**src/rtl/pc_pkg.sv**
```systemverilog
// Shared definitions for the program-counter unit.
//   XLEN_DEFAULT : default address width
//   PC_INC       : sequential fetch increment in bytes
//   pc_sel_e     : next-PC source, listed from highest to lowest priority
package pc_pkg;

    localparam int unsigned XLEN_DEFAULT = 32;
    localparam int unsigned PC_INC       = 4;

    typedef enum logic [2:0] {
        SEL_RESET    = 3'd0,
        SEL_TRAP     = 3'd1,
        SEL_REDIRECT = 3'd2,
        SEL_RAS      = 3'd3,
        SEL_HOLD     = 3'd4,
        SEL_SEQ      = 3'd5
    } pc_sel_e;

endpackage

```
**src/rtl/pc_ras.sv**
```systemverilog
// Circular return-address stack.
// When full, a push overwrites the oldest entry and the occupancy count
// stays at DEPTH. A push and a pop in the same cycle replace the top entry
// and leave occupancy unchanged. Flush empties the stack in one cycle.
// Ports:
//   clk, rst   : clock, synchronous active-high reset
//   flush      : discard all entries
//   push       : write push_data as the new top
//   pop        : remove the top entry (caller guarantees non-empty)
//   push_data  : return address to store
//   top        : current top-of-stack entry
//   empty      : registered, high when occupancy is zero
// DEPTH must lie in 2..16.
module pc_ras #(
    parameter int unsigned XLEN  = 32,
    parameter int unsigned DEPTH = 4
) (
    input  logic            clk,
    input  logic            rst,
    input  logic            flush,
    input  logic            push,
    input  logic            pop,
    input  logic [XLEN-1:0] push_data,
    output logic [XLEN-1:0] top,
    output logic            empty
);

    localparam int unsigned PTR_W = $clog2(DEPTH);
    localparam int unsigned CNT_W = $clog2(DEPTH + 1);

    logic [XLEN-1:0]  mem [DEPTH];
    logic [PTR_W-1:0] ptr;
    logic [PTR_W-1:0] ptr_next;
    logic [PTR_W-1:0] ptr_inc;
    logic [PTR_W-1:0] ptr_dec;
    logic [CNT_W-1:0] cnt;
    logic [CNT_W-1:0] cnt_next;
    logic             wr_en;
    logic [PTR_W-1:0] wr_idx;

    // Pointer neighbours with explicit wrap, so non-power-of-two depths work.
    always_comb begin
        ptr_inc = (ptr == PTR_W'(DEPTH - 1)) ? '0 : ptr + PTR_W'(1);
        ptr_dec = (ptr == '0) ? PTR_W'(DEPTH - 1) : ptr - PTR_W'(1);
    end

    // Next pointer, occupancy and write port.
    always_comb begin
        ptr_next = ptr;
        cnt_next = cnt;
        wr_en    = 1'b0;
        wr_idx   = ptr;
        if (flush) begin
            cnt_next = '0;
        end else if (push && pop) begin
            wr_en  = 1'b1;
            wr_idx = ptr;
        end else if (push) begin
            wr_en    = 1'b1;
            wr_idx   = ptr_inc;
            ptr_next = ptr_inc;
            if (cnt != CNT_W'(DEPTH)) begin
                cnt_next = cnt + CNT_W'(1);
            end
        end else if (pop) begin
            if (cnt != '0) begin
                ptr_next = ptr_dec;
                cnt_next = cnt - CNT_W'(1);
            end
        end
    end

    // Control state.
    always_ff @(posedge clk) begin
        if (rst) begin
            ptr   <= '0;
            cnt   <= '0;
            empty <= 1'b1;
        end else begin
            ptr   <= ptr_next;
            cnt   <= cnt_next;
            empty <= (cnt_next == '0);
        end
    end

    // Entry storage; contents are don't-care while unoccupied, so no reset.
    always_ff @(posedge clk) begin
        if (wr_en) begin
            mem[wr_idx] <= push_data;
        end
    end

    assign top = mem[ptr];

endmodule

```
**src/rtl/pc_unit.sv**
```systemverilog
// Program-counter unit: selects and registers the next fetch address.
// Priority: reset > trap > redirect > RAS pop > stall (hold) > PC + 4.
// Build macro PC_RAS_EN adds the return-address stack; without it call and
// ret are ignored and ras_empty is held high.
// Ports:
//   clk, rst        : clock, synchronous active-high reset
//   stall           : hold the PC
//   trap_valid      : load TRAP_VECTOR, flush the RAS
//   redirect_valid  : load redirect_addr with bits [1:0] cleared
//   redirect_addr   : branch/jump target
//   call, ret       : current instruction is a call / return
//   pc_addr         : registered fetch address
//   misalign_err    : one-cycle pulse after an accepted unaligned redirect
//   ras_empty       : RAS holds no entries
module pc_unit
    import pc_pkg::*;
#(
    parameter int unsigned     XLEN         = XLEN_DEFAULT,
    parameter logic [XLEN-1:0] RESET_VECTOR = XLEN'(32'h0000_0000),
    parameter logic [XLEN-1:0] TRAP_VECTOR  = XLEN'(32'h0000_0100),
    parameter int unsigned     RAS_DEPTH    = 4
) (
    input  logic            clk,
    input  logic            rst,
    input  logic            stall,
    input  logic            trap_valid,
    input  logic            redirect_valid,
    input  logic [XLEN-1:0] redirect_addr,
    input  logic            call,
    input  logic            ret,
    output logic [XLEN-1:0] pc_addr,
    output logic            misalign_err,
    output logic            ras_empty
);

    pc_sel_e         sel;
    logic [XLEN-1:0] pc_seq;
    logic [XLEN-1:0] redirect_aligned;
    logic [XLEN-1:0] next_pc;
    logic            misalign_next;
    logic            ras_pop;
    logic            ras_push;
    logic [XLEN-1:0] ras_top;

    assign pc_seq           = pc_addr + XLEN'(PC_INC);
    assign redirect_aligned = {redirect_addr[XLEN-1:2], 2'b00};

`ifdef PC_RAS_EN
    // A pop needs a free-flowing, non-overridden return with a live entry;
    // a push only needs the call to retire (a jump-and-link also redirects).
    assign ras_pop  = ret && !stall && !trap_valid && !redirect_valid && !ras_empty;
    assign ras_push = call && !stall && !trap_valid;

    pc_ras #(
        .XLEN  (XLEN),
        .DEPTH (RAS_DEPTH)
    ) u_ras (
        .clk       (clk),
        .rst       (rst),
        .flush     (trap_valid),
        .push      (ras_push),
        .pop       (ras_pop),
        .push_data (pc_seq),
        .top       (ras_top),
        .empty     (ras_empty)
    );
`else
    logic unused_ras_inputs;

    assign ras_pop           = 1'b0;
    assign ras_push          = 1'b0;
    assign ras_top           = '0;
    assign ras_empty         = 1'b1;
    assign unused_ras_inputs = ^{call, ret, ras_push};
`endif

    // Next-PC source selection.
    always_comb begin
        sel = SEL_SEQ;
        if (rst) begin
            sel = SEL_RESET;
        end else if (trap_valid) begin
            sel = SEL_TRAP;
        end else if (redirect_valid) begin
            sel = SEL_REDIRECT;
`ifdef PC_RAS_EN
        end else if (ras_pop) begin
            sel = SEL_RAS;
`endif
        end else if (stall) begin
            sel = SEL_HOLD;
        end
    end

    // Next-PC mux.
    always_comb begin
        next_pc = pc_seq;
        unique case (sel)
            SEL_RESET:    next_pc = RESET_VECTOR;
            SEL_TRAP:     next_pc = TRAP_VECTOR;
            SEL_REDIRECT: next_pc = redirect_aligned;
            SEL_RAS:      next_pc = ras_top;
            SEL_HOLD:     next_pc = pc_addr;
            SEL_SEQ:      next_pc = pc_seq;
        endcase
    end

    // A trap swallows the redirect, and its alignment error with it.
    assign misalign_next = redirect_valid && !trap_valid && (redirect_addr[1:0] != 2'b00);

    // Output registers.
    always_ff @(posedge clk) begin
        if (rst) begin
            pc_addr      <= RESET_VECTOR;
            misalign_err <= 1'b0;
        end else begin
            pc_addr      <= next_pc;
            misalign_err <= misalign_next;
        end
    end

endmodule

```
**config.mk**
```make
export PLATFORM = ihp-sg13g2
export DESIGN_NAME = pc_unit
export DESIGN_NICKNAME = d
export VERILOG_FILES = /design/src/rtl/pc_pkg.sv /design/src/rtl/pc_ras.sv /design/src/rtl/pc_unit.sv
export SDC_FILE = /design/constraint.sdc
export NUM_CORES = 1
export LEC_CHECK = 0
export ABC_AREA = 1
export ABC_CLOCK_PERIOD_IN_PS = 2650
export BUFFER_PORTS_ARGS = -buffer_cell sg13g2_buf_2
export CORE_ASPECT_RATIO = 1.5
export CORE_MARGIN = 25
export CORE_UTILIZATION = 30
export CTS_CLUSTER_DIAMETER = 100
export CTS_CLUSTER_SIZE = 6
export DETAILED_ROUTE_END_ITERATION = 8
export SETUP_SLACK_MARGIN = 0.4
export SYNTH_ARGS = -nofsm -noshare
export SYNTH_HDL_FRONTEND = slang
export SYNTH_SLANG_ARGS = --single-unit
```
**constraint.sdc**
```tcl
create_clock -name clk -period 2.65 [get_ports clk]
set_input_delay 0.265 -clock clk [delete_from_list [all_inputs] [get_ports clk]]
set_output_delay 0.265 -clock clk [all_outputs]
set_load 0.02 [all_outputs]
```
==> summary.txt, run 1 <==
Finish
  • Layout cell share with drive strength beyond 1: 0.237
  • Nets@finish: 426
  • Area delta synth->final: 33.8%
  • Reg area: 1520 um2
  • Final core utilization: 0.421
  • FILL cells: 727
  • Multi-input gate area: 1570 um2
  • Ant diodes: 0

Logic synthesis
  • Most frequent cell after synthesis: nand2_1
  • Post-Syn Instances: 262
  • Synth area leaders: dfrbpq_1 (45%), nand2_1 (17%), nand3_1 (16%)
  • Synth top area share: 0.450
  • Sequential area share after synthesis: 0.450
  • Dominant synthesized flop cell: dfrbpq_1
  • Mapped Area: 3370 um2
  • Cell taking the most area after synthesis: dfrbpq_1
  • Ys Warns: 1
  • Synth cell types: 21
  • FF+latch count, synth: 31
  • Syn_area_per_cell: between 10 and 15 um2
  • Synth top cells by count: nand2_1 (78), nand3_1 (60), inv_1 (36)

Floorplan
  • Floorplan core area: between 10000 and 15000 um2
  • Die height: 180 um
  • Chip width: 137 um
  • Core Rows: 33
  • Initial Utilization: 0.315
  • Die area: about 25000 um2
  • I/O pin count: 73
  • Tap Count: 0

Timing
  • Max Fclk: 452 MHz
  • Accumulated negative setup slack: 0 ns
  • Unrepaired setup endpoints after global routing: yes
  • Tmin final: 2.21 ns
  • Final WS setup: 0.436 ns
  • Worst clock skew: 0.00623 ns
  • Worst rel slew slack: 0.861
  • Worst Tran Pin Value: 0.348 ns
  • Crit share post-route: 0.835
  • Final hold violations: 0
  • Final max-slew violation count: 0
  • Pins over their fanout limit: 0
  • Final setup violating endpoints: 0

Detailed routing
  • Vias/cell: around 4.7
  • Detail Route Antenna Nets: 0
  • Drt wl/cell: 20.4 um
  • Starting DRC count in detailed routing: 97
  • Drt total wl: 7980 um
  • DRC errors left: 0
  • TritonRoute pass-1 iters: 4
  • Via count: 1823

Global routing
  • Metal4 global-route usage: 0
  • GRT Overall Usage: 0.0456
  • Total gr overflow: 0
  • Initial antenna violation count: 0
  • GR Metal3 Demand/Resource: 0.0682
  • Largest net degree at the start of global routing: 9
  • Vias in the first global route: 1838
  • Most used routing layer: Metal2
  • First-pass GRT wire length: 11900 um
  • GRT Metal2 Usage: 0.120

Worst setup path
  • CP max stage cell: dfrbpq_2
  • Most frequent cell on the critical path: nor3_2
  • CP arrival: 2.32 ns
  • Register-to-register setup slack: 0.44 ns
  • Cells along the critical path: nand2_2 -> nor3_2 -> nand4_1 -> nor3_2 -> nand4_1 -> nor3_2 -> nand4_1 -> nor3_2 -> nand4_1 -> nor3_2 -> nand3_1 -> nor3_2 -> nand2_2 -> nand2_2 -> nand3_1 -> nand3_1
  • WS Path Type: register to register
  • Crit Reg-Reg Startpoint: pc_addr[2]
  • Startpoint Class: register
  • Crit path required time: 2.76 ns
  • FF-to-FF End: pc_addr[31]
  • CP max stage delay: 0.20 ns
  • Worst setup path startpoint: pc_addr[2]
  • CP endpoint: pc_addr[31]
  • R2R depth: 16
  • Crit Path Max Fanout: 4
  • CP Capture Type: register

Clock tree
  • Reg clk slew, reported paths: 0.04 ns
  • TritonCTS Buffers: 9
  • Clock sink count: 31
  • CTS tree: built
  • Root Driver: buf_4
  • H-tree level count: 3
  • Clk buf depth: 2
  • Later-pin clock latency in the skew report: about 0.23 ns

Run
  • Maximum capacitance violations: 0

Power
  • Maximum vdd drop: 2950 uV
  • Cell Pwr Density: 224 nW/um2
  • Pleak: 0.399 uW

Min path
  • Hold Crit Start: redirect_addr[8]
  • HP Class: input pin to register

Outcome
  • Status: finished clean

Place
  • DP HPWL: 6550 um
  • Gp weighted congestion: 0.523
  • IO buf count: 67
  • Setup WS pre-CTS: 0.235 ns
area by class of cell:
type                    count  share of cell area
clock buffers              15              0.0386
tie cells                  34              0.0547
repair buffers             93               0.177
inverters                  36              0.0442
multi-input cells         182               0.347
flip-flops and latches     31               0.338
clock inverters             1             0.00121
per-stage QoR:
step                      total power (uW)  std cells  cell area (um2)  hold slack, ns
after global routing                  1060        392             4510           0.198
after global placement                 743        363             4220           0.325
after CTS                             1020        386             4450           0.203
final                                 1010        392             4510           0.222
after detailed placement               745        363             4220           0.326
after floorplan                        706        294             3610           0.354
layout by cell type, fill, tap and decap left out, types with 3 or more instances in the layout:
| master | synthesis | layout |
|---|---|---|
| nand2_1 | 78 | 76 |
| buf_2 | 1 | 68 |
| nand3_1 | 60 | 60 |
| inv_1 | 36 | 35 |
| tiehi | 1 | 32 |
| buf_1 | 9 | 31 |
| dfrbpq_1 | 31 | 28 |
| nand2b_1 | 12 | 12 |
| nor2_1 | 12 | 11 |
| buf_4 | 1 | 9 |
| nor3_2 | 6 | 6 |
| nand2_2 | 2 | 4 |
| nand4_1 | 4 | 4 |
| dfrbpq_2 | 0 | 3 |
registers in the layout, summed over array words and instances, names as in the netlist:
signal and cells:
misalign_err 1, pc_addr 30
cell families after synthesis:
family / share of synthesized area
simple gates: 0.441
buf+inv: 0.0845
flops: 0.450
compound gates: 0.0156
other cells: 0.00430
xor+xnor: 0.00430
worst max-delay path: cells and delay by family (launching register included):
family | cells | cell delay (ns)
DFF | 1 | 0.20
and+or+nand+nor | 16 | 1.89
power breakdown:
group | internal [uW] | switching [uW]
clock | 151 | 123
sequential | 652 | 8.79
combinational | 32.6 | 43.8
total | 835 | 176
routing by layer:
metal	routed length, um	part of all wire	up-vias
Metal1	-	-	1086
Metal2	4530	0.57	717
Metal3	3380	0.42	20
Metal4	76	0.0095	0
Metal5	0	0	-
how the worst min path moves through the flow:
stage | end | slack [ns] | cells after the start
CTS | pc_addr[8] | 0.20 | 3
finish | pc_addr[8] | 0.22 | 3
global route | pc_addr[8] | 0.20 | 3
detailed placement | pc_addr[24] | 0.33 | 2
global placement | pc_addr[29] | 0.32 | 2
floorplan | pc_addr[3] | 0.35 | 2
timing repair:
action / CTS / global route
setup buffers: 7 / 6
endpoints found under the setup margin: 4 / 5
hold buffers: 0 / 0
resized for setup: 0 / 8
pin swaps: 3 / 5
Note: power is estimated with default switching activity, not from simulation.
==> run 2: changes to the inputs <==
Settings changed: ABC_CLOCK_PERIOD_IN_PS 2650 to 2200.
Clock period 2.65 ns to 2.2 ns, I/O delays scaled along.
==> run 2 against run 1 <==
The flow now finishes with violations (setup timing). Worst setup slack worse by 0.55 ns. Die area unchanged. Fmax down 4.3%. Clock skew up 0.0019 ns. Utilization up 3.9 points. Clock power up 22%. Largest cell class unchanged. Highest routed layer unchanged.
==> summary.txt, run 2 (synthesized netlist as in run 1, its figures left out) <==
Outcome
  • Status: complete, but fails checks (was finished clean)
  • Failing checks: setup timing

Worst setup path
  • CP max stage cell: dfrbpq_2 (unchanged)
  • Worst path bufs/invs: 19 (was 0)
  • Worst path depth: 28 (was 16)
  • WS Path Type: register to register (unchanged)
  • CP max stage delay: 0.19 ns (was 0.20 ns)
  • Register-to-register setup slack: -0.11 ns (was 0.44 ns)
  • CP top delay family: buffers and inverters (was simple AND/OR/NAND/NOR gates)
  • Crit Reg-Reg Startpoint: pc_addr[2] (unchanged)
  • Crit path required time: 2.31 ns (was 2.76 ns)
  • Crit Path Max Fanout: 3 (was 4)
  • FF-to-FF End: pc_addr[13] (was pc_addr[31])
  • CP Capture Type: register (unchanged)
  • Startpoint Class: register (unchanged)
  • CP endpoint: pc_addr[13] (was pc_addr[31])
  • CP arrival: 2.43 ns (was 2.32 ns)
  • R2R depth: 28 (was 16)
  • Most frequent cell on the critical path: buf_1 (was nor3_2)
  • Worst setup path startpoint: pc_addr[2] (unchanged)

Detailed routing
  • Via count: 2072 (was 1823)
  • Vias/cell: 4.74 (was 4.65)
  • Metal4 Wirelength: 353 um (was 76 um)
  • Max Used Layer: Metal4 (unchanged)
  • TritonRoute pass-1 iters: 4 (unchanged)
  • Drt total wl: 9180 um (was 7980 um)
  • Drt wl/cell: 21.0 um (was 20.4 um)
  • Starting DRC count in detailed routing: 98 (was 97)
  • Metal2 WL: 5350 um (was 4530 um)
  • DR WL Metal3: 3480 um (was 3380 um)
  • DRC errors left: 0 (unchanged)
  • Detail Route Antenna Nets: 0 (unchanged)

Place
  • Placed Area: 4250 um2 (was 4220 um2)
  • IO buf count: 67 (unchanged)
  • Gp weighted congestion: 0.504 (was 0.523)
  • DP HPWL: 6900 um (was 6550 um)

Timing
  • Worst rel slew slack: 0.861 (about the same)
  • Final setup violating endpoints: 8 (was 0)
  • Worst clock skew: 0.00814 ns (was 0.00623 ns)
  • Final WS setup: -0.113 ns (was 0.436 ns)
  • Worst Tran Pin Value: 0.347 ns (was 0.348 ns)
  • Pins over their fanout limit: 0 (unchanged)
  • Tmin final: 2.31 ns (was 2.21 ns)
  • Max Fclk: 432 MHz (was 452 MHz)
  • Unrepaired setup endpoints after global routing: yes (unchanged)
  • Final hold violations: 0 (unchanged)
  • Crit share post-route: 1.05 (was 0.835)
  • Final max-slew violation count: 0 (unchanged)
  • WHS: 0.171 ns (was 0.222 ns)

Finish
  • Most common cell after layout, fill and taps aside: buf_2 (was nand2_1)
  • Area delta synth->final: 46.4% (was 33.8%)
  • Largest regs: pc_addr x30, misalign_err x1 (unchanged)
  • Top reg by flops: pc_addr (unchanged)
  • Multi-input gate area: 1590 um2 (was 1570 um2)
  • Layout cell share with drive strength beyond 1: 0.275 (was 0.237)
  • Reg area: 1530 um2 (was 1520 um2)
  • Max reg flops: 30 (unchanged)
  • FILL cells: 697 (was 727)
  • Ant diodes: 0 (unchanged)
  • Nets@finish: 471 (was 426)
  • Leading cell types in the layout, fill and taps excluded: buf_2 (75), nand2_1 (72), buf_1 (67) (was nand2_1 (76), buf_2 (68), nand3_1 (60))
  • Design area: 4940 um2 (was 4510 um2)

Global routing
  • GRT Overall Usage: 0.0535 (was 0.0456)
  • Largest net degree at the start of global routing: 9 (unchanged)
  • Total gr overflow: 0 (unchanged)
  • Vias in the first global route: 2122 (was 1838)
  • First-pass GRT wire length: 14000 um (was 11900 um)
  • Initial antenna violation count: 0 (unchanged)

Floorplan
  • Tap Count: 0 (unchanged)
  • I/O pin count: 73 (unchanged)
  • Core Rows: 33 (unchanged)
  • Floorplan core area: 10700 um2 (unchanged)
  • Die height: 180 um (unchanged)
  • Die area: 24600 um2 (unchanged)
  • Initial Utilization: 0.315 (unchanged)
  • Chip width: 137 um (unchanged)

Clock tree
  • Root Driver: buf_4 (unchanged)
  • Clock sink count: 31 (unchanged)
  • Later-pin clock latency in the skew report: 0.23 ns (about the same)
  • CTS tree: built (unchanged)
  • Hold_buf cts: 0 (unchanged)
  • Clk buf depth: 2 (unchanged)
  • H-tree level count: 3 (unchanged)
  • Reg clk slew, reported paths: 0.04 ns (about the same)
  • TritonCTS Buffers: 9 (unchanged)

Min path
  • HP Class: input pin to register (unchanged)

Power
  • Cell Pwr Density: 248 nW/um2 (was 224 nW/um2)
  • Maximum vdd drop: 3620 uV (was 2950 uV)
  • Pleak: 0.379 uW (was 0.399 uW)

Run
  • Maximum capacitance violations: 0 (unchanged)
==> run 2: changes by cell type in the layout (fill, tap and decap cells not counted), sizes merged <==
cell	previous run	this run
buf	108	153
==> run 2: routing by layer <==
metal,vias to the layer above,GRT usage
Metal5,-,0
Metal4,0,0.00283
Metal3,49,0.0738
Metal2,851,0.146
Metal1,1172,-
==> run 2: worst min-delay path, delay by kind of cell <==
kind | cells | cell delay, ns
buf+inv | 1 | 0.06
compound gates | 1 | 0.06
simple gates | 1 | 0.03
==> run 2: power by group <==
group,internal [uW],switching (uW)
combinational,40.3,55.3
sequential,786,11.1
clock,181,152
total,1010,218
==> run 2: worst min path at each step <==
| stage | startpoint | endpoint | slack [ns] | depth (start not counted) |
|---|---|---|---|---|
| 2_1_floorplan | redirect_valid | misalign_err | 0.32 | 2 |
| 3_3_place_gp | pc_addr[5] | pc_addr[5] | 0.32 | 2 |
| 3_5_place_dp | pc_addr[28] | pc_addr[28] | 0.33 | 2 |
| 4_1_cts | redirect_addr[8] | pc_addr[8] | 0.16 | 3 |
| 5_1_grt | redirect_addr[18] | pc_addr[18] | 0.15 | 3 |
| 6_report | redirect_addr[8] | pc_addr[8] | 0.17 | 3 |
==> run 2: layout make-up <==
cell class / count / area share
timing repair buffer: 138 / 0.237
tie: 34 / 0.0500
clock inverter: 1 / 0.00110
inverter: 36 / 0.0445
clock buffer: 15 / 0.0353
multi-input combinational: 182 / 0.323
sequential: 31 / 0.309
==> run 2: per-stage QoR <==
stage / instances / total power (uW) / setup WS, ns / TNS (ns) / util
3_3_place_gp: 367 / 897 / 0.0551 / 0 / 0.397
6_report: 437 / 1230 / -0.113 / -0.577 / 0.461
2_1_floorplan: 294 / 851 / -0.0105 / -0.0196 / -
3_5_place_dp: 367 / 899 / -0.0126 / -0.0261 / 0.397
5_1_grt: 437 / 1280 / -0.326 / -2.56 / 0.461
4_1_cts: 429 / 1240 / 0.0628 / 0 / 0.446
==> run 2: repair_timing <==
item,4_1_cts,5_1_grt
endpoints found under the setup margin,10,18
gates resized for setup,4,31
pin swaps,0,7
setup buffers,46,8
==> run 3: changes to the inputs <==
Settings changed: ABC_CLOCK_PERIOD_IN_PS 2200 to 2500.
Clock period 2.2 ns to 2.5 ns, I/O delays scaled along.
==> run 3 against run 2 <==
The run still ends with setup timing unresolved. Largest cell class unchanged. Critical endpoint is now pc_addr[4]. Worst setup slack better by 0.11 ns. Die area unchanged. Critical path type unchanged. Sequential power down 12%.
==> summary.txt, run 3 (synthesized netlist as in run 1, its figures left out) <==
Timing
  • Max Fclk: 400 MHz (was 432 MHz)
  • Unrepaired setup endpoints after global routing: yes (unchanged)
  • Worst Tran Pin Value: 0.266 ns (was 0.347 ns)
  • Final hold violations: 0 (unchanged)
  • Worst clock skew: 0.00621 ns (was 0.00814 ns)
  • Pins over their fanout limit: 0 (unchanged)
  • Worst rel slew slack: 0.894 (was 0.861)
  • Final max-slew violation count: 0 (unchanged)
  • WHS: 0.212 ns (was 0.171 ns)
  • Tmin final: 2.50 ns (was 2.31 ns)
  • Crit share post-route: 1.00 (was 1.05)
  • Final WS setup: -0.0000118 ns (was -0.113 ns)
  • Final setup violating endpoints: 1 (was 8)

Place
  • DP HPWL: 6760 um (was 6900 um)
  • Gp weighted congestion: 0.522 (was 0.504)
  • IO buf count: 67 (unchanged)
  • Placed Area: 4240 um2 (was 4250 um2)

Floorplan
  • Core Rows: 33 (unchanged)
  • Die height: 180 um (unchanged)
  • Chip width: 137 um (unchanged)
  • Tap Count: 0 (unchanged)
  • Initial Utilization: 0.315 (unchanged)
  • Floorplan core area: 10700 um2 (unchanged)
  • I/O pin count: 73 (unchanged)
  • Die area: 24600 um2 (unchanged)

Detailed routing
  • Drt total wl: 9460 um (was 9180 um)
  • TritonRoute pass-1 iters: 4 (unchanged)
  • DRC errors left: 0 (unchanged)
  • Vias/cell: 4.82 (was 4.74)
  • Starting DRC count in detailed routing: 86 (was 98)
  • Via count: 2118 (was 2072)
  • Detail Route Antenna Nets: 0 (unchanged)
  • Drt wl/cell: 21.5 um (was 21.0 um)

Finish
  • Top reg by flops: pc_addr (unchanged)
  • Leading cell types in the layout, fill and taps excluded: buf_2 (76), nand2_1 (74), buf_1 (69) (was buf_2 (75), nand2_1 (72), buf_1 (67))
  • Design area: 4920 um2 (was 4940 um2)
  • Area delta synth->final: 45.8% (was 46.4%)
  • Most common cell after layout, fill and taps aside: buf_2 (unchanged)
  • Largest regs: pc_addr x30, misalign_err x1 (unchanged)
  • Ant diodes: 0 (unchanged)
  • Final core utilization: 0.459 (was 0.461)
  • Nets@finish: 473 (was 471)
  • Layout cell share with drive strength beyond 1: 0.255 (was 0.275)
  • Max reg flops: 30 (unchanged)

Power
  • Pwr Total: 1090 uW (was 1230 uW)
  • Maximum vdd drop: 1930 uV (was 3620 uV)
  • Cell Pwr Density: 221 nW/um2 (was 248 nW/um2)
  • Pleak: 0.373 uW (was 0.379 uW)

Outcome
  • Failing checks: setup timing (unchanged)
  • Status: complete, but fails checks (unchanged)

Global routing
  • Total gr overflow: 0 (unchanged)
  • Initial antenna violation count: 0 (unchanged)
  • First-pass GRT wire length: 13200 um (was 14000 um)
  • Largest net degree at the start of global routing: 9 (unchanged)
  • GRT Overall Usage: 0.0497 (was 0.0535)
  • Vias in the first global route: 2041 (was 2122)

Worst setup path
  • Crit path required time: 2.60 ns (was 2.31 ns)
  • CP arrival: 2.60 ns (was 2.43 ns)
  • CP max stage delay: 0.20 ns (was 0.19 ns)
  • WS Path Type: register to register (unchanged)
  • CP max stage cell: dfrbpq_2 (unchanged)
  • Startpoint Class: register (unchanged)
  • Most frequent cell on the critical path: buf_1 (unchanged)
  • R2R depth: 32 (was 28)
  • CP Capture Type: register (unchanged)
  • Crit Path Max Fanout: 3 (unchanged)

Min path
  • Hold Path Depth: 3 (unchanged)
  • HP Class: input pin to register (unchanged)

Clock tree
  • TritonCTS Buffers: 9 (unchanged)
  • Root Driver: buf_4 (unchanged)
  • Reg clk slew, reported paths: 0.04 ns (about the same)
  • Clk buf depth: 2 (unchanged)
  • Later-pin clock latency in the skew report: 0.22 ns (was 0.23 ns)
  • H-tree level count: 3 (unchanged)
  • CTS tree: built (unchanged)
  • Clock sink count: 31 (unchanged)

Run
  • Maximum capacitance violations: 0 (unchanged)
-- run 3: worst paths after layout --
| path | from | to | slack (ns) |
|---|---|---|---|
| max reg2reg | pc_addr[4] | pc_addr[4] | -0.00001 |
| min reg2reg | pc_addr[29] | pc_addr[29] | 0.34 |
| min | redirect_addr[8] | pc_addr[8] | 0.21 |
| max | pc_addr[4] | pc_addr[4] | -0.00001 |
-- run 3: layout make-up --
type                       instances  area [um2]
clock inverter                     1        5.44
fill                             730        5800
sequential                        31        1530
inverter                          36         216
tie                               34         247
clock buffer                      15         174
timing repair buffer             140        1170
multi-input combinational        182        1580
-- run 3: per-stage QoR --
stage,cells,setup WS [ns],TNS (ns)
5_1_grt,439,-0.130,-0.292
2_1_floorplan,294,0.289,0
4_1_cts,401,0.248,0
3_5_place_dp,365,0.187,0
3_3_place_gp,365,0.233,0
6_report,439,-0.0000118,-0.0000118
-- run 3: critical path, delay by kind of cell (launching register included) --
| kind | cells | cell delay [ns] |
|---|---|---|
| buf+inv | 29 | 2.02 |
| flops | 1 | 0.20 |
| simple gates | 3 | 0.17 |
-- run 3: per-layer routing --
layer	part of all wire	track usage	wire [um]	vias to the layer above
Metal4	0.024	0	226	0
Metal2	0.59	0.130	5550	898
Metal5	0	0	0	-
Metal1	-	-	-	1177
Metal3	0.39	0.0747	3680	43
-- run 3: power breakdown --
part / total, uW / switching (uW) / internal (uW)
Clock: 294 / 134 / 160
Combinational: 91.4 / 52.1 / 39.3
Sequential: 701 / 9.83 / 691
Total: 1090 / 196 / 890
-- run 3: timing repair --
item                       in CTS  in global routing
resized for setup               2                 21
setup buffers                  20                 38
hold buffers                    0                  0
gates cloned                    0                  0
setup endpoints to repair       5                 13
pin swaps                       3                 11
